### src/rtl/cnn_pkg.sv
// Shared CNN layer definitions: pooling FSM states, default sample width
// and a signed max helper reused by other layers.
package cnn_pkg;

  localparam int DATA_W_DEF = 16;

  // Width of the generic max2 operands; callers sign-extend into it and
  // truncate the result back to their own sample width.
  localparam int MAX2_W = 64;

  typedef enum logic [2:0] {
    ST_IDLE,
    ST_R0,
    ST_R1,
    ST_R2,
    ST_R3,
    ST_WR,
    ST_DONE
  } pool_state_t;

  // Signed two's complement max; on a tie the first operand is kept.
  function automatic logic signed [MAX2_W-1:0] max2(
    input logic signed [MAX2_W-1:0] a,
    input logic signed [MAX2_W-1:0] b
  );
    return (b > a) ? b : a;
  endfunction

endpackage

### src/rtl/maxpool_addr_gen.sv
// Address generator for the 2x2/stride-2 max-pool sweep. Walks windows in
// channel, row, column order and the four elements of each window in
// (0,0),(0,1),(1,0),(1,1) order. Window bases are kept incrementally so no
// multipliers are needed.
module maxpool_addr_gen #(
  parameter int IN_H   = 28,
  parameter int IN_W   = 28,
  parameter int CH     = 1,
  parameter int ADDR_W = 16
) (
  input  logic              clk,
  input  logic              rst,
  input  logic              elem_step,
  input  logic              win_step,
  output logic [ADDR_W-1:0] rd_addr,
  output logic [ADDR_W-1:0] wr_addr,
  output logic              last_window
);

  localparam int OH = IN_H / 2;
  localparam int OW = IN_W / 2;

  localparam logic [ADDR_W-1:0] CH_LAST  = ADDR_W'(CH - 1);
  localparam logic [ADDR_W-1:0] R_LAST   = ADDR_W'(OH - 1);
  localparam logic [ADDR_W-1:0] C_LAST   = ADDR_W'(OW - 1);
  localparam logic [ADDR_W-1:0] W_OFF    = ADDR_W'(IN_W);
  localparam logic [ADDR_W-1:0] ROW_STEP = ADDR_W'(2 * IN_W);
  localparam logic [ADDR_W-1:0] PLANE    = ADDR_W'(IN_H * IN_W);
  localparam logic [ADDR_W-1:0] COL_STEP = ADDR_W'(2);

  logic [ADDR_W-1:0] ch_q, r_q, c_q;
  logic              dy_q, dx_q;
  logic [ADDR_W-1:0] ch_base_q, row_base_q, win_base_q, wr_addr_q;

  assign last_window = (ch_q == CH_LAST) && (r_q == R_LAST) && (c_q == C_LAST);

  assign rd_addr = win_base_q + (dy_q ? W_OFF : '0) + {{(ADDR_W-1){1'b0}}, dx_q};
  assign wr_addr = wr_addr_q;

  // Element and window counters; everything returns to zero after the last window.
  always_ff @(posedge clk) begin
    if (rst) begin
      ch_q       <= '0;
      r_q        <= '0;
      c_q        <= '0;
      dy_q       <= 1'b0;
      dx_q       <= 1'b0;
      ch_base_q  <= '0;
      row_base_q <= '0;
      win_base_q <= '0;
      wr_addr_q  <= '0;
    end else if (elem_step) begin
      {dy_q, dx_q} <= {dy_q, dx_q} + 2'd1;
    end else if (win_step) begin
      if (last_window) begin
        ch_q       <= '0;
        r_q        <= '0;
        c_q        <= '0;
        ch_base_q  <= '0;
        row_base_q <= '0;
        win_base_q <= '0;
        wr_addr_q  <= '0;
      end else begin
        wr_addr_q <= wr_addr_q + 1'b1;
        if (c_q != C_LAST) begin
          c_q        <= c_q + 1'b1;
          win_base_q <= win_base_q + COL_STEP;
        end else if (r_q != R_LAST) begin
          c_q        <= '0;
          r_q        <= r_q + 1'b1;
          row_base_q <= row_base_q + ROW_STEP;
          win_base_q <= row_base_q + ROW_STEP;
        end else begin
          c_q        <= '0;
          r_q        <= '0;
          ch_q       <= ch_q + 1'b1;
          ch_base_q  <= ch_base_q + PLANE;
          row_base_q <= ch_base_q + PLANE;
          win_base_q <= ch_base_q + PLANE;
        end
      end
    end
  end

endmodule

### src/rtl/maxpool_stage.sv
// 2x2 stride-2 signed max-pool stage driven by a one-cycle start pulse.
// Optional macro MAXPOOL_RELU_EN fuses a ReLU clamp onto the written value.
module maxpool_stage
  import cnn_pkg::*;
#(
  parameter int DATA_W = DATA_W_DEF,
  parameter int IN_H   = 28,
  parameter int IN_W   = 28,
  parameter int CH     = 1,
  parameter int ADDR_W = 16
) (
  input  logic              clk,
  input  logic              rst,
  input  logic              start,
  output logic              busy,
  output logic              done,
  output logic              rd_en,
  output logic [ADDR_W-1:0] rd_addr,
  input  logic [DATA_W-1:0] rd_data,
  output logic              wr_en,
  output logic [ADDR_W-1:0] wr_addr,
  output logic [DATA_W-1:0] wr_data
);

  localparam int OH    = IN_H / 2;
  localparam int OW    = IN_W / 2;
  localparam bit EMPTY = (OH == 0) || (OW == 0) || (CH == 0);

  pool_state_t state_q, state_d;

  logic signed [DATA_W-1:0] acc_q;
  logic signed [DATA_W-1:0] rd_s;
  logic signed [DATA_W-1:0] win_max;
  logic signed [DATA_W-1:0] wr_val;
  logic [ADDR_W-1:0]        rd_addr_g, wr_addr_g;
  logic                     last_window;

  assign rd_s    = $signed(rd_data);
  assign win_max = DATA_W'(max2(MAX2_W'(acc_q), MAX2_W'(rd_s)));

`ifdef MAXPOOL_RELU_EN
  assign wr_val = win_max[DATA_W-1] ? '0 : win_max;
`else
  assign wr_val = win_max;
`endif

  maxpool_addr_gen #(
    .IN_H   (IN_H),
    .IN_W   (IN_W),
    .CH     (CH),
    .ADDR_W (ADDR_W)
  ) u_addr_gen (
    .clk         (clk),
    .rst         (rst),
    .elem_step   (rd_en),
    .win_step    (wr_en),
    .rd_addr     (rd_addr_g),
    .wr_addr     (wr_addr_g),
    .last_window (last_window)
  );

  // State register; reset wins over a coincident start.
  always_ff @(posedge clk) begin
    if (rst) state_q <= ST_IDLE;
    else     state_q <= state_d;
  end

  // Running window maximum; data read in R0 arrives in R1.
  always_ff @(posedge clk) begin
    if (rst) begin
      acc_q <= '0;
    end else begin
      case (state_q)
        ST_R1:        acc_q <= rd_s;
        ST_R2, ST_R3: acc_q <= win_max;
        default:      acc_q <= acc_q;
      endcase
    end
  end

  // Next-state and strobe decode; start outside IDLE is ignored.
  always_comb begin
    state_d = state_q;
    busy    = 1'b0;
    done    = 1'b0;
    rd_en   = 1'b0;
    wr_en   = 1'b0;
    case (state_q)
      ST_IDLE: begin
        if (start) state_d = EMPTY ? ST_DONE : ST_R0;
      end
      ST_R0: begin
        busy = 1'b1; rd_en = 1'b1; state_d = ST_R1;
      end
      ST_R1: begin
        busy = 1'b1; rd_en = 1'b1; state_d = ST_R2;
      end
      ST_R2: begin
        busy = 1'b1; rd_en = 1'b1; state_d = ST_R3;
      end
      ST_R3: begin
        busy = 1'b1; rd_en = 1'b1; state_d = ST_WR;
      end
      ST_WR: begin
        busy    = 1'b1;
        wr_en   = 1'b1;
        state_d = last_window ? ST_DONE : ST_R0;
      end
      ST_DONE: begin
        done    = 1'b1;
        state_d = ST_IDLE;
      end
      default: state_d = ST_IDLE;
    endcase
  end

  // Addresses and data are held at zero whenever their strobe is low.
  assign rd_addr = rd_en ? rd_addr_g : '0;
  assign wr_addr = wr_en ? wr_addr_g : '0;
  assign wr_data = wr_en ? wr_val    : '0;

endmodule

### config.mk
export PLATFORM = asap7
export DESIGN_NAME = maxpool_stage
export DESIGN_NICKNAME = d
export VERILOG_FILES = /design/src/rtl/cnn_pkg.sv /design/src/rtl/maxpool_addr_gen.sv /design/src/rtl/maxpool_stage.sv
export SDC_FILE = /design/constraint.sdc
export NUM_CORES = 1
export LEC_CHECK = 0
export ABC_AREA = 1
export BUFFER_PORTS_ARGS = -buffer_cell BUFx4_ASAP7_75t_R
export CAP_MARGIN = 10
export CORE_UTILIZATION = 45
export CORNER = TC
export CTS_CLUSTER_SIZE = 8
export DETAILED_ROUTE_END_ITERATION = 6
export GPL_ROUTABILITY_DRIVEN = 0
export PLACE_DENSITY = 0.74
export SYNTH_ARGS = -nofsm -noshare
export SYNTH_HDL_FRONTEND = slang
export SYNTH_SLANG_ARGS = --single-unit
### constraint.sdc
# times in ps, capacitances in fF
create_clock -name clk -period 830 [get_ports clk]
set_input_delay 124.5 -clock clk [delete_from_list [all_inputs] [get_ports clk]]
set_output_delay 124.5 -clock clk [all_outputs]
set_load 2 [all_outputs]
# Yosys cells after proc, flatten, opt, wreduce, memory -nomap -nowiden
# Cells that the tools add are included.
[op_classes] multipliers=0 div_mod_pow=0 eq_ne=13 n_mux=30 magnitude_cmp=1 n_bitwise=1 n_shift=0 add_sub_neg=10 n_reduce_logical=11
[op_table] operator="2-to-1 mux 16 bit" count=21
[op_table] operator="adder 16 x 1 -> 16 bit (second input constant)" count=4
[op_table] operator="== test 16 x 4 -> 1 bit (second input constant)" count=2
[op_table] operator="!= test 16 x 4 -> 1 bit (second input constant)" count=2
[op_table] operator="case mux 16 bit (2 select lines)" count=1
[op_table] operator="case mux 3 bit (6 select lines)" count=1
[op_table] operator="adder 16 x 1 -> 16 bit" count=1
[op_table] operator="adder 16 x 10 -> 16 bit (second input constant)" count=1
[op_table] operator="adder 16 bit" count=1
[op_table] operator="adder 16 x 2 -> 16 bit (second input constant)" count=1
[op_table] operator="adder 16 x 6 -> 16 bit (second input constant)" count=1
[op_table] operator="> comparator 16 bit" count=1
[op_table] operator="zero test 16 bit" count=1
[op_table] operator="== test 3 bit (second input constant)" count=3
[op_table] operator="== test 3 x 2 -> 1 bit (second input constant)" count=2
[op_table] operator="2-to-1 mux 3 bit" count=2
[op_table] operator="!= test 2 bit (second input constant)" count=3
[op_table] operator="2-to-1 mux 5 bit" count=1
[op_table] operator="OR reduction 5 bit" count=1
[op_table] operator="2-to-1 mux 1 bit" count=4
[op_table] operator="AND reduction 4 bit" count=1
[op_table] operator="OR reduction 4 bit" count=1
[op_table] operator="== test 3 x 1 -> 1 bit (second input constant)" count=1
[op_table] operator="zero test 3 bit" count=1
[op_table] operator="7 further kinds" count=8
[word_totals] mem_bits_ro=0 n_memories=0 latch_bits=0 reg_bits=133 wordCells=77 ram_bits=0

# Depth between registers and ports, before layout
# Gate-level depths: netlist (run 1).
[depth] ltp_word=5 mapped_depth=13 mapped_depth_nobuf=12

# Modules after synthesis
# From an unflattened synthesis (run 1), not the netlist that was laid out.
[hier_totals] hier_cells=1260 area_unflattened_um2=149.255
[modules_own_cells] module="maxpool_addr_gen" n_inst=1 area_each_um2=111.931 cells_per_inst=921
[modules_own_cells] module="maxpool_stage" n_inst=1 area_each_um2=37.325 cells_per_inst=339

# Least setup slack after synthesis (run 1)
# No wires, ideal clock.
[synth_path] kind="input to output" startpoint="in rd_data[10]" endpoint="out wr_data[3]" arrival_time_ps=372.8 n_path_buf=1 cell_stages=9 required_time_ps=705.5 slack_ps=332.7 path_cell_list="XNOR2x2 -> NOR2x1 -> NAND2x2 -> NOR2x2 -> AOI21x1 -> OAI21x1 -> BUFx12f -> NOR2x1 -> OA21x2"
[synth_between] elab_chain_cells=3
[synth_lines] item="start, declared" line="maxpool_stage.sv:19" text="input logic [DATA_W-1:0] rd_data,"
[synth_lines] item="> comparator 16 bit" line="cnn_pkg.sv:26" text="return (b > a) ? b : a;"
[synth_lines] item="2-to-1 mux 16 bit" line="cnn_pkg.sv:26"
[synth_lines] item="2-to-1 mux 16 bit" line="maxpool_stage.sv:120" text="assign wr_data = wr_en ? wr_val : '0;"
[synth_lines] item="end, declared" line="maxpool_stage.sv:22" text="output logic [DATA_W-1:0] wr_data"
# No other way between the ends.

# Final worst setup path (run 1)
[layout_path] startpoint="reg state_q[2]" endpoint="out rd_addr[5]"
[layout_between] elab_chain_cells=4 elab_cells_between_ends=7 classes_between="eq/ne (4); mux (2); reduce/logical (1)"
[layout_lines] item="start, declared" line="maxpool_stage.sv:29" text="pool_state_t state_q, state_d;"
[layout_lines] item="start signal, assigned" line="maxpool_stage.sv:65" text="else state_q <= state_d;"
[layout_lines] item="== test 3 x 2 -> 1 bit (tied with other cells)" line="maxpool_stage.sv:88" text="case (state_q)"
[layout_lines] item="OR reduction 4 bit (no source line) *"
[layout_lines] item="2-to-1 mux 1 bit *" line="maxpool_stage.sv:88"
[layout_lines] item="2-to-1 mux 16 bit *" line="maxpool_stage.sv:118" text="assign rd_addr = rd_en ? rd_addr_g : '0;"
[layout_lines] item="end, declared" line="maxpool_stage.sv:18" text="output logic [ADDR_W-1:0] rd_addr,"
# Mark *: on every way between the ends. The rest lies on a longest branch, timed or not.

==> results of run 1 <==
## worst paths after layout
| kind | endpoint | slack (ps) | startpoint | cells after the start |
|---|---|---|---|---|
| worst max register to register | u_addr_gen.r_q[2] | 388 | u_addr_gen.r_q[0] | 9 |
| worst max-delay path | rd_addr[5] | 181 | state_q[2] | 10 |
| worst min register to register | u_addr_gen.row_base_q[2] | 56 | u_addr_gen.row_base_q[2] | 1 |
| worst min-delay path | u_addr_gen.row_base_q[2] | 56 | u_addr_gen.row_base_q[2] | 1 |
## worst max-delay path, cell delays in order, from the launching register on
cell and delay, ps:
DFFHQNx1 64, INVx1 31, AND2x2 32, INVx1 8
AND2x2 80, INVx1 35, AND2x2 43, INVx1 58
AND2x2 36, OA21x2 21, BUFx4 25
## routing by layer
layer  GRT usage  share of wire
M7             0              0
M6             0              0
M5        0.0179          0.018
M4        0.0248          0.081
M3         0.175           0.49
M2         0.198           0.41
## power by group through the flow
| stage | clock, W | combinational (W) | sequential (W) |
|---|---|---|---|
| after floorplan | 0 | 0.0000484 | 0.000198 |
| after global placement | 0 | 0.0000568 | 0.000198 |
| after detailed placement | 0 | 0.0000570 | 0.000198 |
| after CTS | 0.000228 | 0.0000571 | 0.000192 |
| after global routing | 0.000235 | 0.0000596 | 0.000192 |
| final | 0.000227 | 0.0000568 | 0.000192 |
## flip-flops by register name (all words and copies together), names as in the netlist, 12 cells and up
name                   count
u_addr_gen.c_q            16
u_addr_gen.wr_addr        16
u_addr_gen.row_base_q     16
u_addr_gen.r_q            16
u_addr_gen.win_base_q     16
u_addr_gen.ch_q           16
acc_q                     16
u_addr_gen.ch_base_q      12
## layout make-up
type | count | area [um^2] | area share
clock inverters | 7 | 0.627 | 0.00435
repair buffers | 75 | 7.58 | 0.0526
flip-flops and latches | 129 | 37.6 | 0.261
clock buffers | 25 | 5.58 | 0.0387
multi-input cells | 786 | 82.2 | 0.570
inverters | 158 | 7.01 | 0.0486
well taps | 124 | 3.62 | 0.0251
## synth_stat cells
master	count	area, um^2
NAND3x1	16	2.57
OA21x2	49	5.00
BUFx2	32	2.33
OR3x1	29	2.54
AOI221x1	5	1.02
BUFx3	4	0.350
INVx1	153	6.69
XOR2x2	20	3.21
AO21x2	1	0.102
AO32x1	10	1.17
NOR2x2	11	1.60
BUFx12f	1	0.262
AND3x1	66	5.77
FAx1	2	0.408
NAND2x1	123	10.8
NOR3x1	23	3.69
OR2x2	6	0.525
AOI211x1	3	0.525
XNOR2x2	11	1.76
NAND2x2	4	0.583
OR4x1	8	0.816
OA211x2	5	0.583
AND5x1	2	0.233
DFFHQNx1	129	37.6
NOR2x1	116	10.1
OA22x2	2	0.292
INVx2	4	0.233
AOI21x1	71	8.28
AOI22x1	6	0.875
BUFx6f	1	0.146
AO21x1	60	5.25
MAJx2	3	0.394
AND2x2	46	4.02
AND4x1	27	2.76
AO22x1	3	0.394
OAI22x1	4	0.583
INVx3	1	0.0729
OAI21x1	54	6.30
## cell families (layout without fill, tap and decap cells)
group,Yosys count,after routing
and+or+nand+nor,477,477
AOI/OAI and AO/OA,273,273
buffers and inverters,196,265
DFF,129,129
xor gates and xnor gates,31,31
adders and majority gates,5,5
## stage by stage
stage	hold slack (ps)	utilization	worst slack [ps]	power, W	instance area [um^2]
2_1_floorplan	51.8	-	333	0.000246	130
6_report	56.3	0.508	181	0.000476	144
3_5_place_dp	55.5	0.486	220	0.000255	138
5_1_grt	57.8	0.508	158	0.000486	144
3_3_place_gp	55.6	0.486	222	0.000255	138
4_1_cts	56.2	0.508	178	0.000478	144
==> out/qor.csv, run 1 <==
stage,metric,value,unit
status,status,finished clean,
setup_path,path_class,reg -> out,
final_layout,layout_common_cells,"INVx1 (152), DFFHQNx1 (129), NAND2x1 (123), NOR2x1 (116)",
detailed_routing,wl_m2,1.02,mm
final_layout,area_delta_synth_final,11.0,%
detailed_routing,wl_m4,203,um
clocking,cts_tree,done,
setup_path,worstSetupStartpointType,register,
pwr,p_switching,0.000119,W
pwr,power_density,3300,mW/mm^2
timing,hold_violations,0,
pwr,p_seq_frac,0.404,
final_layout,layout_commonest_cell,INVx1,
timing,tns,0,ps
timing,skew,5.89,ps
synthesis,synthCells,1111,
clocking,clockRootBuffer,BUFx4,
floorplan,dieArea,361,um^2
clocking,hold_buffers,0,
timing,rsz0062_at_grt,false,
timing,max_freq,1540,MHz
global_routing,grt_pass1_wl,4.09,mm
synthesis,ys_types,38,
setup_path,end_kind,primary output,
detailed_routing,num_vias,9402,
synthesis,synth_area,130,um^2
global_routing,grt-ovfl-total,0,
pwr,vdd_drop_max,1.21,mV
clocking,postCtsSetupBuffers,0,
final_layout,fin_cells,1304,
timing,finalCriticalPeriod,649,ps
timing,relSlewSlack,0.233,
synthesis,synth-simple-area-share,0.354,
setup_path,critical_path.max_fanout,31,
flow_run,maxCapViolations,0,
detailed_routing,avgViaCountPerCell,7.21,
timing,finalSetupViolCount,0,
pwr,intPower,0.000356,W
timing,finalCritPeriodShare,0.781,
synthesis,yosysSeqAreaShare,0.290,
pwr,p_sw_frac,0.251,
clocking,h-tree-depth,4,
synthesis,syn_area_per_cell,0.117,um^2
floorplan,core_area,284,um^2
detailed_routing,drc,0,
pwr,share_comb_of_total_power,0.119,
synthesis,ys_ff_latch,129,
detailed_routing,ant_nets,0,
final_layout,final_net_count,1188,
floorplan,fp.dieH,19.0,um
synthesis,synth_nets,1132,
clocking,numCtsBuffers,17,
detailed_routing,drt_iter0_drc,171,
clocking,clk_latency,85,ps
clocking,numClockSinks,129,
global_routing,grtUsageTotal,0.0857,
clocking,clkTransAtPathRegs,16,ps
final_layout,fill_cells,1433,
place,placed_cells,1272,
setup_path,cp.arrival,524,ps
timing,worstMarginPinSlew,245,ps
detailed_routing,drt-pass1-iter-count,4,
clocking,ctsResizeCount,0,
detailed_routing,routedWlPerCell,1.92,um
synthesis,synth_comb_area_leader,simple AND/OR/NAND/NOR gates,
pwr,clockPowerShare,0.477,
floorplan,num_rows,62,
pwr,leakagePower,140,nW
place,port_buffers,70,
final_layout,drive_above_1_share,0.230,
hold_path,hold_class,reg -> reg,
timing,drv_slew,0,
detailed_routing,wl_m3,1.23,mm
floorplan,floorplan.initialDensity,0.458,
place,hpwl,1.89,mm
clocking,clock_path_buffers,2,
global_routing,grt_start_max_net_pins,51,
synthesis,synthXorXnorAreaFrac,0.0383,
floorplan,die_w,19.0,um
setup_path,worstPathRequired,706,ps
floorplan,io_pins,71,
synthesis,synth-compound-area-share,0.234,
detailed_routing,drt-total-wl,2.50,mm
synthesis,synth_fa_ha_area_frac,0.00617,
final_layout,n_antenna_cell,0,
global_routing,grt_pass1_vias,8644,
synthesis,yosys_warnings,1,
No activity file was read; power rests on OpenSTA's default activity.
==> run 2, diff against run 1 <==
Clock period 830 ps to 680 ps, I/O delays scaled along.
==> run 2 against run 1 <==
Power is 29% higher. Clock skew is 1.9 ps higher. Clock power is 37% higher. Clock-buffer cell count is 2 higher. Sequential power is 22% higher. Cell area is 0.67% higher. Critical path depth stayed put. Final cell count stayed put. Critical path type unchanged.
==> out/qor.csv, run 2 (synthesis results as in run 1) <==
stage,metric,value,unit,change
status,status,finished clean,,
final_layout,drive_above_1_share,0.230,,unchanged
timing,max_freq,1630,MHz,
final_layout,final_core_util,0.511,,+0.00339
floorplan,fp.dieH,19.0,um,unchanged
detailed_routing,drt-total-wl,2.49,mm,-0.44%
setup_path,cp_slowest_cell,AND2x2,,
floorplan,dieArea,361,um^2,unchanged
detailed_routing,drt-pass1-iter-count,4,,unchanged
clocking,clockRootBuffer,BUFx4,,
clocking,clk_latency,86,ps,+2 ps
setup_path,rrSetupSlack,231,ps,-157 ps
place,place_area,138,um^2,+0.11%
global_routing,grt-ovfl-total,0,,unchanged
clocking,postCtsSetupBuffers,0,,unchanged
clocking,clkTransAtPathRegs,15,ps,about the same
hold_path,hold_class,in -> reg,,
hold_path,min_from,rst,,
timing,finalCritPeriodShare,0.903,,
final_layout,layout_commonest_cell,INVx1,,
setup_path,critical_path.max_fanout,31,,unchanged
clocking,cts_tree,done,,
global_routing,grtUsageTotal,0.0855,,-0.000131
global_routing,grt_start_max_net_pins,51,,unchanged
setup_path,ff2ff_path_depth,9,,unchanged
flow_run,maxCapViolations,0,,unchanged
clocking,h-tree-depth,4,,unchanged
global_routing,grt_pass1_wl,4.09,mm,+0.22%
floorplan,io_pins,71,,unchanged
timing,rsz0062_at_grt,false,,
setup_path,worstSetupStartpointType,register,,
final_layout,layout_common_cells,"INVx1 (152), DFFHQNx1 (129), NAND2x1 (123), NOR2x1 (116)",,
setup_path,end_kind,primary output,,
final_layout,area_delta_synth_final,11.8,%,
floorplan,num_rows,62,,unchanged
timing,finalCriticalPeriod,614,ps,
setup_path,crit_chain,"INVx1, AND2x2, INVx1, AND2x2, INVx1, AND2x2, INVx1, AND2x2, OA21x2, BUFx4",,
detailed_routing,routedWlPerCell,1.91,um,-0.44%
pwr,leakagePower,141,nW,+1.3%
timing,relSlewSlack,0.442,,+0.208
setup_path,cpPeakStageDelay,77,ps,-3 ps
clocking,numCtsBuffers,17,,unchanged
pwr,vdd_drop_max,1.77,mV,+47%
place,port_buffers,70,,unchanged
floorplan,core_area,284,um^2,unchanged
setup_path,endpoint,rd_addr[5],,
timing,hold_violations,0,,unchanged
timing,drv_slew,0,,unchanged
clocking,numClockSinks,129,,unchanged
final_layout,n_antenna_cell,0,,unchanged
timing,tns,0,ps,unchanged
setup_path,worstPathRequired,578,ps,-128 ps
timing,finalSetupViolCount,0,,unchanged
final_layout,finalInstanceArea,145,um^2,+0.67%
timing,skew,7.80,ps,+1.90 ps
final_layout,final_net_count,1189,,+0.084%
floorplan,die_w,19.0,um,unchanged
detailed_routing,avgViaCountPerCell,7.16,,-0.70%
pwr,power_density,4230,mW/mm^2,+28%
detailed_routing,ant_nets,0,,unchanged
place,hpwl,1.88,mm,-0.38%
detailed_routing,drc,0,,unchanged
detailed_routing,drt_iter0_drc,224,,+31%
setup_path,rr_endpoint,u_addr_gen.r_q[2],,
setup_path,critPathLaunch,state_q[2],,
clocking,ctsResizeCount,0,,unchanged
setup_path,path_class,reg -> out,,
floorplan,floorplan.initialDensity,0.458,,unchanged
clocking,hold_buffers,0,,unchanged
pwr,power.total,0.000614,W,+29%
clocking,clock_path_buffers,2,,unchanged
global_routing,grt_pass1_vias,8718,,+0.86%
detailed_routing,num_vias,9336,,-0.70%
setup_path,reg2reg_from,u_addr_gen.r_q[0],,
setup_path,cp.arrival,512,ps,-12 ps
timing,worstMarginPinSlew,179,ps,-66.7 ps
==> run 2: worst min-delay path by stage <==
| stage | end | slack [ps] | cells after the start |
|---|---|---|---|
| final | u_addr_gen.ch_base_q[6] | 55 | 2 |
| after global routing | u_addr_gen.ch_base_q[6] | 51 | 2 |
| after CTS | u_addr_gen.ch_base_q[6] | 53 | 2 |
| after detailed placement | u_addr_gen.row_base_q[2] | 56 | 1 |
| after global placement | u_addr_gen.row_base_q[2] | 55 | 1 |
| after floorplan | u_addr_gen.row_base_q[2] | 52 | 1 |
==> run 2: worst max-delay path, delay by kind of cell (launching register included) <==
kind            cells  cell delay [ps]
simple gates        4              189
buf+inv             5              153
flops               1               63
compound gates      1               21
==> run 2: stage by stage <==
step | setup slack, ps | cells | hold slack, ps
finish | 65.8 | 1304 | 55.1
global route | 36.0 | 1304 | 51.1
detailed placement | 145 | 1273 | 55.9
global placement | 147 | 1273 | 55.0
floorplan | 228 | 1111 | 51.8
CTS | 58.1 | 1304 | 53.3
==> run 2: area by class of cell <==
cell class,instances,area (um^2)
fillers,1427,139
clock buffers,27,6.63
multi-input cells,786,82.2
flip-flops and latches,129,37.6
repair buffers,76,7.73
clock inverters,4,0.394
well taps,124,3.62
inverters,158,7.01
==> run 2: metal layers <==
| layer | GRT usage | vias up | routed length (um) |
|---|---|---|---|
| M1 | - | 3796 | - |
| M2 | 0.202 | 5070 | 1010 |
| M3 | 0.174 | 416 | 1230 |
| M4 | 0.0201 | 54 | 194 |
| M5 | 0.0193 | 0 | 50 |
| M6 | 0 | 0 | 0 |
| M7 | 0 | - | 0 |
==> run 2: power breakdown <==
group           total, W  internal, W  switching [W]
Sequential      0.000235     0.000231     0.00000382
Clock           0.000310     0.000211      0.0000990
Combinational  0.0000691    0.0000258      0.0000432
==> run 3, diff against run 2 <==
Settings changed: CELL_PAD_IN_SITES_DETAIL_PLACEMENT from default to 1, CELL_PAD_IN_SITES_GLOBAL_PLACEMENT from default to 1, PLACE_DENSITY 0.74 to 0.88.
==> run 3 against run 2 <==
Via count rose by 1.2%. Register-to-register slack improved by 9.6 ps. Worst setup slack got worse by 7.5 ps. Final cell count barely moved. Power fell by 5.6%. Worst hold slack improved by 0.79 ps. Largest cell class unchanged. Global-route usage rose by 0.92 points. Sequential power barely moved. Cell area fell by 0.21%. Combinational power rose by 2%. Critical path type unchanged. Non-clock buffer count did not move. Maximum frequency fell by 1.2%.
==> out/qor.csv, run 3 (synthesis results as in run 1) <==
stage,metric,value,unit,change
status,status,finished clean,,
timing,relSlewSlack,0.357,,-0.0848
detailed_routing,routedWlPerCell,2.12,um,+11%
clocking,clockRootBuffer,BUFx4,,
pwr,intPower,0.000426,W,-9.0%
global_routing,grtUsageTotal,0.0947,,+0.00921
setup_path,cp.arrival,520,ps,+7 ps
clocking,clk_latency,86,ps,about the same
timing,finalCritPeriodShare,0.914,,+0.0110
setup_path,ff2ff_path_depth,9,,unchanged
place,dpl_worst_slack,149,ps,+3.49 ps
clocking,ctsResizeCount,0,,unchanged
pwr,share_comb_of_total_power,0.121,,+0.008
clocking,numClockSinks,129,,unchanged
timing,skew,6.13,ps,-1.67 ps
clocking,clock_path_buffers,2,,unchanged
setup_path,cpPeakStageDelay,79,ps,+2 ps
global_routing,grt_pass1_wl,4.50,mm,+9.9%
timing,setup_slack,58.3,ps,-7.47 ps
pwr,power_density,4000,mW/mm^2,-5.4%
floorplan,dieArea,361,um^2,unchanged
timing,rsz0062_at_grt,false,,
global_routing,grt-ovfl-total,0,,unchanged
clocking,postCtsSetupBuffers,0,,unchanged
place,hpwl,2.07,mm,+9.9%
clocking,h-tree-depth,4,,unchanged
hold_path,hold_class,reg -> reg,,
detailed_routing,avgViaCountPerCell,7.24,,+1.1%
final_layout,drive_above_1_share,0.230,,+0.000652
clocking,clkTransAtPathRegs,16,ps,about the same
timing,finalSetupViolCount,0,,unchanged
global_routing,grt_pass1_vias,9254,,+6.1%
setup_path,end_kind,primary output,,
final_layout,n_antenna_cell,0,,unchanged
setup_path,worstPathRequired,578,ps,about the same
setup_path,cp_top_family,simple AND/OR/NAND/NOR gates,,
final_layout,multi_input_area,82.2,um^2,unchanged
final_layout,layout_common_cells,"INVx1 (152), DFFHQNx1 (129), NAND2x1 (123), NOR2x1 (116)",,
setup_path,cp.buffers_inverters,5,,unchanged
final_layout,area_delta_synth_final,11.5,%,
setup_path,rrSetupSlack,241,ps,+10 ps
floorplan,io_pins,71,,unchanged
flow_run,maxCapViolations,0,,unchanged
place,port_buffers,70,,unchanged
pwr,p_sw_frac,0.265,,+0.0275
global_routing,grt_start_max_net_pins,51,,unchanged
timing,tns,0,ps,unchanged
pwr,vdd_drop_max,1.61,mV,-9.2%
final_layout,final_net_count,1189,,unchanged
pwr,leakagePower,140,nW,-1.3%
final_layout,fill_cells,1981,,+39%
setup_path,cp_slowest_cell,AND2x2,,
timing,hold_violations,0,,unchanged
timing,drv_slew,0,,unchanged
setup_path,crit_chain,"INVx1, AND2x2, INVx1, AND2x2, INVx1, AND2x2, INVx1, AND2x2, OA21x2, BUFx4",,
setup_path,rr_endpoint,u_addr_gen.r_q[2],,
setup_path,worstSetupStartpointType,register,,
pwr,clockPowerShare,0.474,,-0.032
floorplan,floorplan.initialDensity,0.458,,unchanged
floorplan,fp.dieH,19.0,um,unchanged
setup_path,path_class,reg -> out,,
final_layout,seqCellArea,37.6,um^2,unchanged
clocking,cts_tree,done,,
timing,max_freq,1610,MHz,-1.2%
hold_path,min_from,u_addr_gen.row_base_q[2],,
floorplan,num_rows,62,,unchanged
detailed_routing,drt_iter0_drc,152,,-32%
timing,worstMarginPinSlew,206,ps,+27.1 ps
detailed_routing,drt-total-wl,2.76,mm,+11%
detailed_routing,ant_nets,0,,unchanged
floorplan,die_w,19.0,um,unchanged
detailed_routing,drc,0,,unchanged
pwr,p_seq_frac,0.404,,+0.022
final_layout,layout_commonest_cell,INVx1,,
clocking,numCtsBuffers,17,,unchanged
pwr,p_switching,0.000154,W,+5.3%
setup_path,reg2reg_from,u_addr_gen.r_q[0],,
floorplan,core_area,284,um^2,unchanged
detailed_routing,num_vias,9446,,+1.2%
clocking,hold_buffers,0,,unchanged
timing,finalCriticalPeriod,622,ps,+7.47 ps
detailed_routing,drt-pass1-iter-count,4,,unchanged
hold_path,min_to,u_addr_gen.row_base_q[2],,
setup_path,critical_path.max_fanout,31,,unchanged
hold_path,holdPathStages,1,,-1
-- run 3: cell types whose count changed in the layout (fill, tap and decap cells not counted), sizes merged --
cell     before  now
BUF         103   99
CKINVDC       0    3
INV         162  164
-- run 3: final cells by class --
cell class	instances	share of cell area
well taps	124	0.0250
inverters	158	0.0484
flip-flops and latches	129	0.260
multi-input cells	786	0.567
clock inverters	9	0.0105
repair buffers	76	0.0533
clock buffers	23	0.0359
-- run 3: worst max path at each step --
stage	startpoint	to	slack (ps)	cells after the start
after floorplan	rd_data[10]	wr_data[3]	228	9
after global placement	state_q[2]	rd_addr[5]	157	10
after detailed placement	state_q[2]	rd_addr[5]	149	10
after CTS	state_q[2]	rd_addr[5]	57	10
after global routing	state_q[2]	rd_addr[5]	34	10
final	state_q[2]	rd_addr[5]	58	10
-- run 3: worst register-to-register path, delay by kind of cell (launching register included) --
| family | cells | stage delay [ps] |
|---|---|---|
| buf+inv | 2 | 89 |
| flops | 1 | 69 |
| compound gates | 1 | 22 |
| simple gates | 6 | 242 |
-- run 3: metrics by stage --
stage	power, W	std cells	area [um^2]	hold slack (ps)	utilization
floorplan	0.000300	1111	130	51.8	-
global placement	0.000311	1273	138	54.9	0.487
detailed placement	0.000312	1273	138	55.0	0.487
CTS	0.000581	1305	145	55.3	0.510
global route	0.000591	1305	145	55.3	0.510
finish	0.000580	1305	145	55.9	0.510
-- run 3: layer usage --
| layer | routed length, um | GRT usage | vias to the layer above |
|---|---|---|---|
| M1 | - | - | 3797 |
| M2 | 1070 | 0.208 | 5220 |
| M3 | 1440 | 0.206 | 371 |
| M4 | 198 | 0.0229 | 54 |
| M5 | 52 | 0.0206 | 2 |
| M6 | 0 | 0 | 2 |
| M7 | 0 | 0 | - |
-- run 3: power groups by stage --
| stage | clock (W) | combinational [W] | sequential (W) |
|---|---|---|---|
| after floorplan | 0 | 0.0000591 | 0.000241 |
| after global placement | 0 | 0.0000694 | 0.000242 |
| after detailed placement | 0 | 0.0000703 | 0.000242 |
| after CTS | 0.000276 | 0.0000705 | 0.000234 |
| after global routing | 0.000283 | 0.0000735 | 0.000234 |
| final | 0.000275 | 0.0000702 | 0.000234 |
